$ cat src/rtl/video_timing_analyzer.sv
// Receive-side timing monitor for an HSync/VSync/DE/RGB panel stream: measures line/frame
// geometry, reports it once per frame, tracks lock, and tags active pixels with X/Y coordinates.
module video_timing_analyzer #(
    parameter int CW          = 11,
    parameter int LOCK_FRAMES = 2
) (
    input  logic          clk,
    input  logic          rst,
    input  logic          hsync_in,
    input  logic          vsync_in,
    input  logic          de_in,
    input  logic [17:0]   rgb_in,
    output logic          pix_valid,
    output logic [CW-1:0] pix_x,
    output logic [CW-1:0] pix_y,
    output logic [17:0]   pix_rgb,
    output logic [CW-1:0] h_active,
    output logic [CW-1:0] h_total,
    output logic [CW-1:0] v_active,
    output logic [CW-1:0] v_total,
    output logic          frame_done,
    output logic          locked,
    output logic          timing_err
);

    localparam logic [CW-1:0] CMAX   = '1;
    localparam logic [CW-1:0] CONE   = {{(CW-1){1'b0}}, 1'b1};
    localparam logic [3:0]    LOCK_N = 4'(LOCK_FRAMES);

    typedef enum logic {WAIT_VS, MEASURE} state_t;
    state_t state;

    function automatic logic [CW-1:0] sat_inc(input logic [CW-1:0] v);
        return (v == CMAX) ? v : v + CONE;
    endfunction

    logic          hs_p0, vs_p0, de_p0;
    logic          hs_p1, vs_p1, de_p1;
    logic [17:0]   rgb_p0;
    logic          hs_fall, vs_fall, de_rise, de_fall;
    logic [CW-1:0] hcnt, h_total_cur, delen, lcnt, de_lines, first_run;
    logic          have_first, line_err, sat, have_prev;
    logic [3:0]    match_cnt;

    logic [CW-1:0] hcnt_nxt, htot_nxt, delen_nxt, lcnt_nxt, dl_nxt, first_nxt;
    logic          have_first_nxt, lerr_nxt, sat_nxt, err_new, good;
    logic [3:0]    match_nxt;

    assign hs_fall = hs_p1 & ~hs_p0;
    assign vs_fall = vs_p1 & ~vs_p0;
    assign de_rise = de_p0 & ~de_p1;
    assign de_fall = de_p1 & ~de_p0;

    // Next-state values include any line/run closing in the vsync cycle, so the report sees them.
    always_comb begin
        hcnt_nxt       = hs_fall ? '0 : sat_inc(hcnt);
        htot_nxt       = hs_fall ? sat_inc(hcnt) : h_total_cur;
        lcnt_nxt       = hs_fall ? sat_inc(lcnt) : lcnt;
        delen_nxt      = de_rise ? CONE : (de_p0 ? sat_inc(delen) : delen);
        dl_nxt         = de_lines;
        first_nxt      = first_run;
        have_first_nxt = have_first;
        lerr_nxt       = line_err;
        if (de_fall) begin
            dl_nxt = sat_inc(de_lines);
            if (!have_first) begin
                first_nxt      = delen;
                have_first_nxt = 1'b1;
            end else if (delen != first_run) begin
                lerr_nxt = 1'b1;
            end
        end
        sat_nxt   = sat | (hcnt == CMAX) | (delen == CMAX) | (lcnt == CMAX) | (de_lines == CMAX);
        err_new   = lerr_nxt | sat_nxt;
        good      = !err_new && have_prev &&
                    (first_nxt == h_active) && (htot_nxt == h_total) &&
                    (dl_nxt == v_active) && (lcnt_nxt == v_total);
        match_nxt = (match_cnt < LOCK_N) ? match_cnt + 4'd1 : match_cnt;
    end

    // p0: pixel data carries no reset
    always_ff @(posedge clk) begin
        rgb_p0 <= rgb_in;
    end

    always_ff @(posedge clk or posedge rst) begin
        if (rst) begin
            state       <= WAIT_VS;
            hs_p0       <= 1'b0;
            vs_p0       <= 1'b0;
            de_p0       <= 1'b0;
            hs_p1       <= 1'b0;
            vs_p1       <= 1'b0;
            de_p1       <= 1'b0;
            hcnt        <= '0;
            h_total_cur <= '0;
            delen       <= '0;
            lcnt        <= '0;
            de_lines    <= '0;
            first_run   <= '0;
            have_first  <= 1'b0;
            line_err    <= 1'b0;
            sat         <= 1'b0;
            have_prev   <= 1'b0;
            match_cnt   <= '0;
            pix_valid   <= 1'b0;
            pix_x       <= '0;
            pix_y       <= '0;
            pix_rgb     <= '0;
            h_active    <= '0;
            h_total     <= '0;
            v_active    <= '0;
            v_total     <= '0;
            frame_done  <= 1'b0;
            locked      <= 1'b0;
            timing_err  <= 1'b0;
        end else begin
            // p0/p1: input register and its delayed copy for edge detection
            hs_p0 <= hsync_in;
            vs_p0 <= vsync_in;
            de_p0 <= de_in;
            hs_p1 <= hs_p0;
            vs_p1 <= vs_p0;
            de_p1 <= de_p0;

            hcnt        <= hcnt_nxt;
            h_total_cur <= htot_nxt;
            delen       <= delen_nxt;
            frame_done  <= 1'b0;

            pix_valid <= de_p0;
            pix_rgb   <= rgb_p0;
            if (de_rise)
                pix_x <= '0;
            else if (de_p0)
                pix_x <= sat_inc(pix_x);
            if (vs_fall)
                pix_y <= '0;
            else if (de_fall)
                pix_y <= sat_inc(pix_y);

            if (vs_fall) begin
                lcnt       <= '0;
                de_lines   <= '0;
                first_run  <= '0;
                have_first <= 1'b0;
                line_err   <= 1'b0;
                sat        <= 1'b0;
                if (state == WAIT_VS) begin
                    state <= MEASURE;
                end else begin
                    frame_done <= 1'b1;
                    h_active   <= first_nxt;
                    h_total    <= htot_nxt;
                    v_active   <= dl_nxt;
                    v_total    <= lcnt_nxt;
                    timing_err <= err_new;
                    have_prev  <= 1'b1;
                    if (good) begin
                        match_cnt <= match_nxt;
                        locked    <= (match_nxt >= LOCK_N);
                    end else begin
                        match_cnt <= '0;
                        locked    <= 1'b0;
                    end
                end
            end else begin
                lcnt       <= lcnt_nxt;
                de_lines   <= dl_nxt;
                first_run  <= first_nxt;
                have_first <= have_first_nxt;
                line_err   <= lerr_nxt;
                sat        <= sat_nxt;
            end
        end
    end

endmodule

$ cat config.mk
export PLATFORM = asap7
export DESIGN_NAME = video_timing_analyzer
export DESIGN_NICKNAME = d
export VERILOG_FILES = /design/src/rtl/video_timing_analyzer.sv
export SDC_FILE = /design/constraint.sdc
export NUM_CORES = 1
export LEC_CHECK = 0
export ABC_CLOCK_PERIOD_IN_PS = 1100
export BUFFER_PORTS_ARGS = -buffer_cell BUFx2_ASAP7_75t_R
export CAP_MARGIN = 10
export CORE_ASPECT_RATIO = 1.5
export CORE_MARGIN = 1
export CORE_UTILIZATION = 39
export CORNER = WC
export DETAILED_ROUTE_END_ITERATION = 16
export PLACE_DENSITY = 0.7
export SLEW_MARGIN = 20
export SYNTH_ARGS = -nofsm -noshare
export SYNTH_HDL_FRONTEND = slang
export SYNTH_SLANG_ARGS = --single-unit
$ cat constraint.sdc
# times in ps, capacitances in fF
create_clock -name clk -period 1100 [get_ports clk]
set_input_delay 165 -clock clk [delete_from_list [all_inputs] [get_ports clk]]
set_output_delay 165 -clock clk [all_outputs]
set_load 2 [all_outputs]
# Word-level counts from Yosys, hierarchy flattened
# Cells that the tools add are included.
# totals
reg_bits	186
output_inout_bits	88
# classes
addsub	7
magnitude_cmp	2
n_eq_ne	14
mux	33
bitwise	13
n_reduce_logical	12
# op_table
cell	count
2-to-1 mux 11 bit	21
adder 11 x 1 -> 11 bit, second input constant	6
equality test 11 bit, second input constant	6
equality test 11 bit	4
inequality test 11 bit	1
2-to-1 mux 1 bit	10
2-to-1 mux 4 bit	2
AND reduction 2 bit	4
inequality test 2 bit, second input constant	3
logical AND 1 bit	5
OR 1 bit	5
adder 4 x 1 -> 4 bit, second input constant	1
bitwise AND 1 bit	4
greater-or-equal comparator 4 x 2 -> 1 bit, second input constant	1
less-than comparator 4 x 2 -> 1 bit, second input constant	1
NOT 1 bit	4
nonzero test 2 bit	2
zero test 1 bit	1

# Logic depth before layout (Yosys ltp)
# Gate-level depths: netlist of run 1.
# logic_depth
word_depth	13
depth_mapped	12
depth_no_buf	9

# Least setup slack after synthesis of run 1
# OpenSTA, ideal clock, no wires.
# synth_path
path_type	reg-to-reg
startpoint	register lcnt[1]
endpoint	register match_cnt[1]
setup_time_ps	34.1
arrival_time_ps	621.9
slack_ps	444.0
stages_incl_launch_ff	10
path_buffers	1
synth_period_minus_slack_ps	656.0
path_cell_list	DFFASRHQNx1 > OR4x1 > BUFx2 > OR5x1 > OA21x2 > XNOR2x2 > AND4x1 > AND5x1 > AND5x1 > OA21x2
# synth_between
elab_chain_len	11
# synth_lines
element	line_no	text
start: declaration	41	logic [CW-1:0] hcnt, h_total_cur, delen, lcnt, de_lines, first_run;
start signal: assignment	168	lcnt <= lcnt_nxt;
parallel branches: the longest is 9 deep, another holds adder 11 x 1 -> 11 bit	-	
logical AND 1 bit (*)	77	(dl_nxt == v_active) && (lcnt_nxt == v_total);
2-to-1 mux 4 bit (*)	159	if (good) begin
end signal: assignment	160	match_cnt <= match_nxt;
end: declaration	43	logic [3:0] match_cnt;
# Every way passes the cells marked *.
# A chain may end at the register's enable or synchronous reset.

# Worst setup path in the final report of run 1
# layout_path
startpoint	register de_p1
endpoint	register locked
# layout_between
elab_chain_len	10
# layout_lines
element	line_no	text
start: declaration	38	logic hs_p1, vs_p1, de_p1;
start signal: assignment	124	de_p1 <= de_p0;
bitwise AND 1 bit (*)	52	assign de_fall = de_p1 & ~de_p0;
parallel branches: the longest is 6 deep, another holds 2-to-1 mux 11 bit	-	
logical AND 1 bit (*)	76	(first_nxt == h_active) && (htot_nxt == h_total) &&
logical AND 1 bit (*)	77	
2-to-1 mux 1 bit (*)	159	
end signal: assignment	161	locked <= (match_nxt >= LOCK_N);
end: declaration	22	output logic locked,
# Marked as above.

==> flow_summary.rst, run 1 <==
.. list-table::
   :header-rows: 1

   * - Metric
     - Value
   * - Area added between synthesis and finish
     - 18.62%
   * - Post-synthesis sequential element count
     - 186
   * - Biggest cell delay along the critical path
     - 152 ps
   * - Run status
     - completed
   * - Cell Count, Final, Fillers Out
     - 1427
   * - Total negative setup slack
     - 0 ps
   * - Clock Skews
     - 9.701 ps
   * - Insertion delay of the later-clocked pin in the worst-skew pair
     - 117 ps
   * - Root Buffer
     - BUFx8_ASAP7_75t_R
   * - Period minus WS final
     - 772.4 ps
   * - Worst min-delay path category
     - primary input to flop
   * - Data required, critical path
     - 1179 ps
   * - Post-synthesis average cell area
     - 0.1456 um2
   * - Share of synthesized registers carrying an async set or reset
     - 90.32%
   * - Die height
     - 25.48 um
   * - CP max FO
     - 19
   * - Area share of the leading cell type in the synthesized netlist
     - 44.42%
   * - Dpl hpwl
     - 2.303 mm
   * - Detailed-router iteration count before antenna repair
     - 4
   * - RePlAce Congestion
     - 0.6014
   * - Simple-Gate Fraction of Synth Area
     - 22.06%
   * - Top cells by area, synth
     - DFFASRHQNx1_ASAP7_75t_R (44%), XNOR2x2_ASAP7_75t_R (5.1%), INVx1_ASAP7_75t_R (4.8%), AO21x1_ASAP7_75t_R (4.4%), AND2x2_ASAP7_75t_R (4.2%)
   * - Vias per cell
     - 6.837
   * - Congestion Overflow GR
     - 0
   * - Register-to-Register Setup Slack
     - 328 ps
   * - Highest-delay cell along the critical path
     - DFFASRHQNx1_ASAP7_75t_R
   * - Switching Power
     - 138.5 uW
   * - Post-synthesis share of cell area spent on full adders, half adders and majority gates
     - 0%
   * - CP Capture Type
     - flop
   * - Power, Total
     - 412.4 uW
   * - DRT iter0 DRCs
     - 203
   * - Max-capacitance violation count
     - 0
   * - Relative slew slack
     - 27.05%
   * - Buf+Inv Stages, Crit Path
     - 1
   * - Portion of the post-synthesis area used by sequential elements
     - 48.08%
   * - CP dominant cell by count
     - AND5x1_ASAP7_75t_R
   * - Worst IR Drop VDD
     - 0.001311 V
   * - Average routed wire per standard cell
     - 2.163 um
   * - Buffers on Ports
     - 110
   * - Switching part of the total power
     - 33.58%
   * - Peak clock frequency supported by timing
     - 1.295 GHz
   * - Compound-gate portion of the synthesized area
     - 15.63%
   * - Area taken by multi-input logic gates
     - 63.66 um2
   * - Netlist cell types
     - 42
   * - Final worst setup slack
     - 327.6 ps
   * - Cell type contributing the most total cell area after synthesis
     - DFFASRHQNx1_ASAP7_75t_R
   * - Fraction of final layout cells with drive strength greater than 1
     - 29.16%
   * - Combinational cell fraction of total power
     - 24.8%
   * - Max-slew violation count
     - 0
   * - Clock buffers created by TritonCTS
     - 17
   * - CP delay by family, top
     - simple AND/OR/NAND/NOR gates
   * - Number of core rows
     - 86
   * - Final #Nets
     - 1265
   * - Clock tree sinks
     - 186
   * - Maximum level of the CTS H-tree
     - 4
   * - Xor/xnor share of the synthesized area
     - 6.711%
   * - Main combinational cell family by area after synthesis
     - simple AND/OR/NAND/NOR gates
   * - Unrepaired setup endpoints after global routing
     - false
   * - Final setup viols
     - 0
   * - Arr. time, crit path
     - 851 ps
   * - Via count of the first global-routing pass
     - 9026
   * - Cts-stage hold buffer count
     - 0
   * - Layout filler cell count
     - 1826
   * - Minimum setup slack after placement
     - 342.0 ps
   * - Final routed wirelength across all metal layers
     - 3.087 mm
   * - Antenna cell count
     - 0
   * - Series of cell instances along the critical path
     - INVx1 > AND3x1 > OR3x1 > AND5x1 > AND5x1 > AND5x1 > AND4x1 > AO32x1
   * - Vias after detailed routing
     - 9756
   * - Placed cell count
     - 1393
   * - Initial standard-cell utilization of the core
     - 39.57%
   * - Pin count of the biggest net entering global routing
     - 73
   * - Classification of the worst setup path
     - flop to flop
   * - All-Layer GR Usage
     - 8.467%
   * - Power Dens Cells
     - 2425 nW/um2
   * - Die width
     - 17.66 um
   * - Synthesized area
     - 143.4 um2
   * - Sequential cell area
     - 68.93 um2
   * - Area of the die
     - 449.9 um2
   * - Number of gates resized after CTS
     - 0
   * - Residual DRC
     - 0
   * - Part of the power in registers
     - 35.3%
   * - Dominant synthesized flop cell
     - DFFASRHQNx1_ASAP7_75t_R
   * - Static power due to leakage
     - 1670 nW
   * - Synthesized instance count
     - 985
   * - Number of routed nets with antenna violations
     - 0
   * - Register clock-pin slew on the reported worst setup and hold paths
     - 22 ps
   * - TritonCTS clock tree
     - done
   * - Final clock period utilization by the worst path
     - 70.22%
   * - Post-CTS repair timing setup buffer count
     - 0
   * - Placeable core area
     - 362.4 um2
   * - Wire length of the first global-routing pass
     - 4.784 mm
   * - Internal cell power
     - 272.2 uW
   * - Tightest Pin Transition
     - 233.4 ps
   * - Count of yosys warnings during synthesis
     - 1
   * - Clock network fraction of design power
     - 39.9%
   * - Fin. Hold Viols
     - 0
   * - Clock Path Buffers
     - 2
   * - Kind of launch point of the worst setup path
     - flop
   * - I/O pin total
     - 111
## metal layers
metal  wire (um)  global-route usage [%]  vias to the layer above
M1             -                       -                     3646
M2           999                   16.76                     5469
M3          1725                   19.19                      563
M4           287                   2.913                       78
M5            75                   2.037                        0
M6             0                       0                        0
M7             0                       0                        -
## area by class of cell
cell class / instances / share of cell area [%]
flip-flops and latches: 186 / 40.53
clock buffers: 18 / 3.163
multi-input cells: 591 / 37.43
tie cells: 168 / 4.321
repair buffers: 119 / 5.384
inverters: 159 / 4.149
clock inverters: 14 / 2.075
well taps: 172 / 2.949
## flip-flops by register name, summed over array words and instances (netlist names), 4 cells and up
register and count:
pix_rgb 18, lcnt 11, h_active 11, delen 11, v_total 11, v_active 11, h_total_cur 11, pix_y 11
hcnt 11, pix_x 11, rgb_p0 18, first_run 11, de_lines 11, match_cnt 4, h_total 11
## path summary, 6_finish.rpt
check,from,endpoint,depth (start not counted)
worst max-delay path,de_p1,locked,8
worst min-delay path,vsync_in,vs_p0,1
worst max register to register,de_p1,locked,8
worst min register to register,rgb_p0[6],pix_rgb[6],1
max in group asynchronous,rst,h_total[7],3
min in group asynchronous,rst,timing_err,2
## synth_stat cells, types with 7 or more instances
cell                     number
DFFASRHQNx1_ASAP7_75t_R     168
INVx1_ASAP7_75t_R           157
AO21x1_ASAP7_75t_R           72
AND2x2_ASAP7_75t_R           69
OR3x1_ASAP7_75t_R            46
XNOR2x2_ASAP7_75t_R          46
OA21x2_ASAP7_75t_R           45
BUFx2_ASAP7_75t_R            41
NAND2x1_ASAP7_75t_R          40
AND3x1_ASAP7_75t_R           39
NOR2x1_ASAP7_75t_R           36
OR4x1_ASAP7_75t_R            23
AND5x1_ASAP7_75t_R           22
AND4x1_ASAP7_75t_R           19
DFFHQNx1_ASAP7_75t_R         18
OAI21x1_ASAP7_75t_R          18
AOI21x1_ASAP7_75t_R          17
OR2x2_ASAP7_75t_R            14
XOR2x2_ASAP7_75t_R           14
NOR3x1_ASAP7_75t_R            9
OR5x1_ASAP7_75t_R             9
OA211x2_ASAP7_75t_R           7
## cell families after synthesis
group / count (synthesis)
buffers and inverters: 207
xor gates and xnor gates: 60
AOI/OAI and AO/OA: 199
and+or+nand+nor: 332
DFF: 186
other: 1
## power groups by stage
stage                     clock (mW)  combinational [mW]  sequential [mW]
after floorplan                    0              0.0837            0.145
after detailed placement           0               0.101            0.148
after global placement             0               0.101            0.148
after global routing           0.172               0.107            0.147
after CTS                      0.166               0.102            0.146
final                          0.165               0.102            0.146
## through the flow
| stage | hold WS, ps | area, um2 | util, % |
|---|---|---|---|
| finish | 48.00 | 170.1 | 46.93 |
| global route | 39.71 | 170.1 | 46.93 |
| CTS | 43.63 | 169.5 | 46.78 |
| detailed placement | 60.92 | 160.6 | 44.32 |
| global placement | 60.57 | 160.6 | 44.32 |
| floorplan | 60.52 | 150.7 | - |
## layout by cell type (no fill, tap or decap), types with 4 or more instances in the layout
cell type                 count
TIEHIx1_ASAP7_75t_R         168
INVx1_ASAP7_75t_R           155
DFFHQNx1_ASAP7_75t_R         18
NAND3x1_ASAP7_75t_R           5
AND4x1_ASAP7_75t_R           19
NAND2x1_ASAP7_75t_R          40
OAI21x1_ASAP7_75t_R          18
OA21x2_ASAP7_75t_R           45
OR4x1_ASAP7_75t_R            23
DFFASRHQNx1_ASAP7_75t_R     168
CKINVDCx5p33_ASAP7_75t_R      4
BUFx16f_ASAP7_75t_R          17
NOR3x1_ASAP7_75t_R            9
AOI221x1_ASAP7_75t_R          5
OR3x1_ASAP7_75t_R            46
XNOR2x2_ASAP7_75t_R          46
OR2x2_ASAP7_75t_R            14
OA211x2_ASAP7_75t_R           7
NOR2x1_ASAP7_75t_R           36
AND5x1_ASAP7_75t_R           22
XOR2x2_ASAP7_75t_R           14
AO21x1_ASAP7_75t_R           72
AO221x1_ASAP7_75t_R           5
AO32x1_ASAP7_75t_R            6
AO31x2_ASAP7_75t_R            5
OR5x1_ASAP7_75t_R             9
AOI21x1_ASAP7_75t_R          17
AND2x2_ASAP7_75t_R           69
AND3x1_ASAP7_75t_R           39
BUFx2_ASAP7_75t_R           115
OA22x2_ASAP7_75t_R            5
Note: power is estimated with default switching activity, not from simulation.
==> run 2, diff against run 1 <==
--- a/config.mk
+++ b/config.mk
@@ -5,7 +5,7 @@
 export SDC_FILE = /design/constraint.sdc
 export NUM_CORES = 1
 export LEC_CHECK = 0
-export ABC_CLOCK_PERIOD_IN_PS = 1100
+export ABC_CLOCK_PERIOD_IN_PS = 710
 export BUFFER_PORTS_ARGS = -buffer_cell BUFx2_ASAP7_75t_R
 export CAP_MARGIN = 10
 export CORE_ASPECT_RATIO = 1.5
@@ -13,7 +13,7 @@
 export CORE_UTILIZATION = 39
 export CORNER = WC
 export DETAILED_ROUTE_END_ITERATION = 16
-export PLACE_DENSITY = 0.7
+export PLACE_DENSITY = 0.73
 export SLEW_MARGIN = 20
 export SYNTH_ARGS = -nofsm -noshare
 export SYNTH_HDL_FRONTEND = slang
==> constraint.sdc (replaced) <==
# times in ps, capacitances in fF
create_clock -name clk -period 710 [get_ports clk]
set_input_delay 106.5 -clock clk [delete_from_list [all_inputs] [get_ports clk]]
set_output_delay 106.5 -clock clk [all_outputs]
set_load 2 [all_outputs]
==> flow_summary.rst, run 2 (synthesized netlist as in run 1, its figures left out) <==
.. list-table::
   :header-rows: 1

   * - Metric
     - Value
   * - Placeable core area
     - 362.4 um2 (unchanged)
   * - Run status
     - completed
   * - Tightest hold margin
     - 16.06 ps (-31.95 ps)
   * - Number of core rows
     - 86 (unchanged)
   * - All-Layer GR Usage
     - 8.545% (+0.078 points)
   * - Hold depth
     - 2 (+1)
   * - Via count of the first global-routing pass
     - 9298 (+3.0%)
   * - Max-slew violation count
     - 0 (unchanged)
   * - Pin count of the biggest net entering global routing
     - 72 (-1.4%)
   * - Post-CTS repair timing setup buffer count
     - 0 (unchanged)
   * - Detailed-router iteration count before antenna repair
     - 3 (-1)
   * - Clock buffers created by TritonCTS
     - 17 (unchanged)
   * - Number of gates resized after CTS
     - 0 (unchanged)
   * - Max-capacitance violation count
     - 0 (unchanged)
   * - Static power due to leakage
     - 1730 nW (+3.6%)
   * - Initial standard-cell utilization of the core
     - 39.57% (unchanged)
   * - Cell Count, Final, Fillers Out
     - 1472 (+3.2%)
   * - Final setup viols
     - 0 (unchanged)
   * - Final #Nets
     - 1310 (+3.6%)
   * - CP Capture Type
     - flop
   * - DRT iter0 DRCs
     - 237 (+17%)
   * - RePlAce Congestion
     - 0.5816 (-3.3%)
   * - Placed cell count
     - 1419 (+1.9%)
   * - Register clock-pin slew on the reported worst setup and hold paths
     - 23 ps (about the same)
   * - Startpoint of the worst register-to-register path
     - lcnt[3]
   * - Series of cell instances along the critical path
     - OR4x1 > OR5x1 > OA21x2 > XNOR2x2 > AND4x1 > AND5x1 > AND5x1 > OA21x2
   * - Average routed wire per standard cell
     - 2.129 um (-1.6%)
   * - Total negative setup slack
     - 0 ps (unchanged)
   * - Final routed wirelength across all metal layers
     - 3.134 mm (+1.5%)
   * - Top Registers
     - pix_rgb: 18 flops, rgb_p0: 18 flops
   * - Vias per cell
     - 6.840 (about the same)
   * - Clock Skews
     - 11.92 ps (+2.218 ps)
   * - Die width
     - 17.66 um (unchanged)
   * - Insertion delay of the later-clocked pin in the worst-skew pair
     - 119 ps (+2 ps)
   * - Clock Path Buffers
     - 2 (unchanged)
   * - Crit path launch
     - lcnt[3]
   * - Power, Total
     - 663.4 uW (+61%)
   * - Worst reg2reg endpoint
     - match_cnt[1]
   * - Residual DRC
     - 0 (unchanged)
   * - Unrepaired setup endpoints after global routing
     - false
   * - Biggest cell delay along the critical path
     - 106 ps (-46 ps)
   * - Cts-stage hold buffer count
     - 21 (+21)
   * - Dpl hpwl
     - 2.357 mm (+2.3%)
   * - Worst min-delay path category
     - primary input to flop
   * - Register-to-Register Setup Slack
     - 41 ps (-287 ps)
   * - CP max FO
     - 8 (-11)
   * - Post-layout utilization of the core
     - 48.06% (+1.1 points)
   * - Root Buffer
     - BUFx8_ASAP7_75t_R
   * - I/O pin total
     - 111 (unchanged)
   * - Period minus WS final
     - 669.3 ps (-103.1 ps)
   * - Arr. time, crit path
     - 750 ps (-101 ps)
   * - Worst IR Drop VDD
     - 0.001940 V (+48%)
   * - Congestion Overflow GR
     - 0 (unchanged)
   * - Wire length of the first global-routing pass
     - 4.816 mm (+0.67%)
   * - Final clock period utilization by the worst path
     - 94.26% (+24 points)
   * - Die height
     - 25.48 um (unchanged)
   * - Number of routed nets with antenna violations
     - 0 (unchanged)
   * - Clock tree sinks
     - 186 (unchanged)
   * - Antenna cell count
     - 0 (unchanged)
   * - Tightest Pin Transition
     - 204.6 ps (-28.84 ps)
   * - Peak clock frequency supported by timing
     - 1.494 GHz (+15%)
   * - R2R depth
     - 8 (unchanged)
   * - Cell area after placement
     - 162.6 um2 (+1.3%)
   * - Power Dens Cells
     - 3809 nW/um2 (+57%)
   * - Kind of launch point of the worst setup path
     - flop
   * - Relative slew slack
     - 36.06% (+9.0 points)
   * - Minimum setup slack after placement
     - 50.01 ps (-292.0 ps)
   * - Top library cells by usage in the layout, fill and taps aside
     - DFFASRHQNx1_ASAP7_75t_R (168), TIEHIx1_ASAP7_75t_R (168), BUFx2_ASAP7_75t_R (158), INVx1_ASAP7_75t_R (155), AO21x1_ASAP7_75t_R (72)
   * - Data required, critical path
     - 790 ps (-388 ps)
   * - Final worst setup slack
     - 40.72 ps (-286.9 ps)
   * - Highest-delay cell along the critical path
     - OR5x1_ASAP7_75t_R
   * - Maximum level of the CTS H-tree
     - 4 (unchanged)
   * - Destination of the critical timing path
     - match_cnt[1]
   * - Vias after detailed routing
     - 10068 (+3.2%)
   * - TritonCTS clock tree
     - done
   * - Non-Filler Cell Area, Final
     - 174.2 um2 (+2.4%)
   * - Area of the die
     - 449.9 um2 (unchanged)
   * - Buffers on Ports
     - 110 (unchanged)
   * - Fraction of final layout cells with drive strength greater than 1
     - 31.62% (+2.5 points)
   * - Classification of the worst setup path
     - flop to flop
   * - Fin. Hold Viols
     - 0 (unchanged)
   * - Area added between synthesis and finish
     - 21.48%
==> run 2: how the worst min path moves through the flow <==
stage	slack (ps)	from	to
2_1_floorplan	61	rgb_p0[0]	pix_rgb[0]
3_3_place_gp	61	rgb_p0[9]	pix_rgb[9]
3_5_place_dp	61	rgb_p0[4]	pix_rgb[4]
4_1_cts	11	rgb_in[12]	rgb_p0[12]
5_1_grt	11	vsync_in	vs_p0
6_report	16	de_in	de_p0
==> run 2: where the power goes <==
group | switching [mW] | internal [mW]
combinational | 0.0836 | 0.0810
sequential | 0.0176 | 0.203
clock | 0.122 | 0.154
total | 0.224 | 0.438
==> run 2: area by class of cell <==
class | instances | area [um2]
Fill cell | 1760 | 188.2
Sequential cell | 186 | 68.93
Multi-Input combinational cell | 591 | 63.66
Timing Repair Buffer | 164 | 12.13
Tie cell | 168 | 7.348
Inverter | 159 | 7.086
Clock buffer | 18 | 5.745
Tap cell | 172 | 5.016
Clock inverter | 14 | 4.257
==> run 2: routing by layer <==
metal	share of wire, %	wire, um	track usage [%]
M2	32	1008	16.36
M3	58	1813	20.22
M4	8.0	252	2.754
M5	1.9	59	1.726
M6	0	0	0
M7	0	0	0
==> run 2: critical path, delay by kind of cell (launching register included) <==
| family | cells | cell delay (ps) |
|---|---|---|
| compound gates | 2 | 94 |
| simple gates | 5 | 385 |
| flops | 1 | 105 |
| xor+xnor | 1 | 49 |
==> run 3, diff against run 2 <==
--- a/config.mk
+++ b/config.mk
@@ -5,7 +5,7 @@
 export SDC_FILE = /design/constraint.sdc
 export NUM_CORES = 1
 export LEC_CHECK = 0
-export ABC_CLOCK_PERIOD_IN_PS = 710
+export ABC_CLOCK_PERIOD_IN_PS = 720
 export BUFFER_PORTS_ARGS = -buffer_cell BUFx2_ASAP7_75t_R
 export CAP_MARGIN = 10
 export CORE_ASPECT_RATIO = 1.5
@@ -13,7 +13,7 @@
 export CORE_UTILIZATION = 39
 export CORNER = WC
 export DETAILED_ROUTE_END_ITERATION = 16
-export PLACE_DENSITY = 0.73
+export PLACE_DENSITY = 0.7
 export SLEW_MARGIN = 20
 export SYNTH_ARGS = -nofsm -noshare
 export SYNTH_HDL_FRONTEND = slang
==> constraint.sdc (replaced) <==
# times in ps, capacitances in fF
create_clock -name clk -period 720 [get_ports clk]
set_input_delay 108 -clock clk [delete_from_list [all_inputs] [get_ports clk]]
set_output_delay 108 -clock clk [all_outputs]
set_load 2 [all_outputs]
==> flow_summary.rst, run 3 (synthesized netlist as in run 1, its figures left out) <==
.. list-table::
   :header-rows: 1

   * - Metric
     - Value
   * - Clock tree sinks
     - 186 (unchanged)
   * - Number of core rows
     - 86 (unchanged)
   * - Wire length of the first global-routing pass
     - 4.847 mm (+0.64%)
   * - Run status
     - completed
   * - Register clock-pin slew on the reported worst setup and hold paths
     - 23 ps (about the same)
   * - Tightest hold margin
     - 14.76 ps (-1.298 ps)
   * - Switching part of the total power
     - 34.49% (+0.77 points)
   * - Area of the die
     - 449.9 um2 (unchanged)
   * - Relative slew slack
     - 25.34% (-11 points)
   * - Unrepaired setup endpoints after global routing
     - false
   * - Cell Count, Final, Fillers Out
     - 1468 (-0.27%)
   * - R2R depth
     - 8 (unchanged)
   * - Part of the power in registers
     - 33.7% (+0.3 points)
   * - Number of routed nets with antenna violations
     - 0 (unchanged)
   * - RePlAce Congestion
     - 0.5667 (-2.6%)
   * - Average routed wire per standard cell
     - 2.129 um (about the same)
   * - Tightest Pin Transition
     - 238.9 ps (+34.33 ps)
   * - Root Buffer
     - BUFx8_ASAP7_75t_R
   * - Residual DRC
     - 0 (unchanged)
   * - Number of gates resized after CTS
     - 0 (unchanged)
   * - DRT iter0 DRCs
     - 185 (-22%)
   * - CP max FO
     - 12 (+4)
   * - Peak clock frequency supported by timing
     - 1.439 GHz (-3.7%)
   * - Static power due to leakage
     - 1719 nW (-0.65%)
   * - Die width
     - 17.66 um (unchanged)
   * - Die height
     - 25.48 um (unchanged)
   * - Area added between synthesis and finish
     - 21.37% (about the same)
   * - Max-capacitance violation count
     - 0 (unchanged)
   * - Switching Power
     - 223.6 uW (about the same)
   * - Insertion delay of the later-clocked pin in the worst-skew pair
     - 121 ps (+2 ps)
   * - All-Layer GR Usage
     - 8.623% (+0.077 points)
   * - Worst reg2reg endpoint
     - match_cnt[1]
   * - Final setup viols
     - 0 (unchanged)
   * - Detailed-router iteration count before antenna repair
     - 4 (+1)
   * - Kind of launch point of the worst setup path
     - flop
   * - Initial standard-cell utilization of the core
     - 39.57% (unchanged)
   * - Maximum level of the CTS H-tree
     - 4 (unchanged)
   * - Clock Path Buffers
     - 2 (unchanged)
   * - Register-to-Register Setup Slack
     - 25 ps (-16 ps)
   * - Dpl hpwl
     - 2.339 mm (-0.75%)
   * - Top library cells by usage in the layout, fill and taps aside
     - DFFASRHQNx1_ASAP7_75t_R (168), TIEHIx1_ASAP7_75t_R (168), INVx1_ASAP7_75t_R (155), BUFx2_ASAP7_75t_R (155), AO21x1_ASAP7_75t_R (72)
   * - Post-layout utilization of the core
     - 48.02% (about the same)
   * - Classification of the worst setup path
     - flop to flop
   * - Congestion Overflow GR
     - 0 (unchanged)
   * - Data required, critical path
     - 801 ps (+11 ps)
   * - Max-slew violation count
     - 0 (unchanged)
   * - Vias per cell
     - 6.766 (-1.1%)
   * - Internal cell power
     - 423.0 uW (-3.4%)
   * - Via count of the first global-routing pass
     - 9243 (-0.59%)
   * - Worst IR Drop VDD
     - 0.002135 V (+10%)
   * - TritonCTS clock tree
     - done
   * - Arr. time, crit path
     - 776 ps (+27 ps)
   * - Vias after detailed routing
     - 9933 (-1.3%)
   * - Placed cell count
     - 1415 (-0.28%)
   * - Clock Skews
     - 14.17 ps (+2.251 ps)
   * - Pin count of the biggest net entering global routing
     - 72 (unchanged)
   * - Power Dens Cells
     - 3725 nW/um2 (-2.2%)
   * - Period minus WS final
     - 695.0 ps (+25.72 ps)
   * - Total negative setup slack
     - 0 ps (unchanged)
   * - Final routed wirelength across all metal layers
     - 3.126 mm (-0.26%)
   * - Buffers on Ports
     - 110 (unchanged)
   * - Final clock period utilization by the worst path
     - 96.53% (+2.3 points)
   * - Final #Nets
     - 1306 (-0.31%)
   * - Placeable core area
     - 362.4 um2 (unchanged)
   * - Top Registers
     - pix_rgb: 18 flops, rgb_p0: 18 flops
   * - I/O pin total
     - 111 (unchanged)
   * - CP Capture Type
     - flop
   * - Antenna cell count
     - 0 (unchanged)
   * - Crit path launch
     - hcnt[1]
   * - Power, Total
     - 648.2 uW (-2.3%)
   * - Fin. Hold Viols
     - 0 (unchanged)
   * - Clock network fraction of design power
     - 41.3% (-0.4 points)
   * - Worst min-delay path category
     - primary input to flop
   * - Combinational cell fraction of total power
     - 25.0% (about the same)
   * - Destination of the critical timing path
     - match_cnt[1]
   * - Clock buffers created by TritonCTS
     - 17 (unchanged)
   * - Startpoint of the worst register-to-register path
     - hcnt[1]
   * - Fraction of final layout cells with drive strength greater than 1
     - 31.40% (-0.21 points)
run 3: changes by cell type in the layout (fill, tap and decap cells not counted), moves of 2 or more:
cell / previous run / this run
BUFx2_ASAP7_75t_R: 158 / 155
CKINVDCx11_ASAP7_75t_R: 1 / 3
CKINVDCx12_ASAP7_75t_R: 2 / 0
INVx5_ASAP7_75t_R: 2 / 0
run 3: cell type report:
class	instances	area, um2
clock inverters	15	4.884
tie cells	168	7.348
clock buffers	17	5.307
well taps	172	5.016
repair buffers	160	11.80
multi-input cells	591	63.66
fillers	1792	188.3
flip-flops and latches	186	68.93
inverters	159	7.086
run 3: through the flow:
step | instance area, um2 | setup slack [ps]
after floorplan | 150.7 | 63.99
after global placement | 162.3 | 46.94
after detailed placement | 162.3 | 39.83
after CTS | 174.0 | 29.81
after global routing | 174.0 | 15.51
final | 174.0 | 25.00
run 3: power groups by stage:
stage | registers (mW) | logic (mW) | clock network, mW
floorplan | 0.221 | 0.127 | 0
global placement | 0.222 | 0.160 | 0
detailed placement | 0.222 | 0.160 | 0
CTS | 0.218 | 0.163 | 0.271
global route | 0.220 | 0.170 | 0.279
finish | 0.218 | 0.162 | 0.268
run 3: timing repair:
item                                    in CTS  in global routing
hold buffers                                21                  0
endpoints found under the setup margin       0                  0
setup buffers                                0                  0
hold endpoints to repair                    21                  0
run 3: routing by layer:
| layer | routed length [um] | global-route usage, % | part of all wire [%] | vias up |
|---|---|---|---|---|
| M7 | 0 | 0 | 0 | - |
| M6 | 0 | 0 | 0 | 0 |
| M5 | 58 | 1.734 | 1.9 | 0 |
| M4 | 262 | 2.807 | 8.4 | 77 |
| M3 | 1804 | 20.13 | 58 | 510 |
| M2 | 1000 | 16.84 | 32 | 5618 |
| M1 | - | - | - | 3728 |
run 3: how the worst min path moves through the flow:
stage	slack [ps]	start	cells past startpoint	endpoint
after floorplan	61	rgb_p0[0]	1	pix_rgb[0]
after global placement	61	rgb_p0[12]	1	pix_rgb[12]
after detailed placement	61	rgb_p0[15]	1	pix_rgb[15]
after CTS	12	vsync_in	2	vs_p0
after global routing	9	vsync_in	2	vs_p0
final	15	de_in	2	de_p0
run 3: worst max-delay path: stages (launching register included):
cell                     delay, ps
DFFASRHQNx1_ASAP7_75t_R        115
OR4x1_ASAP7_75t_R              126
OR3x1_ASAP7_75t_R               96
AO31x2_ASAP7_75t_R              42
XNOR2x2_ASAP7_75t_R             46
AND5x1_ASAP7_75t_R              61
AND5x1_ASAP7_75t_R              58
AND5x1_ASAP7_75t_R              72
OA21x2_ASAP7_75t_R              39
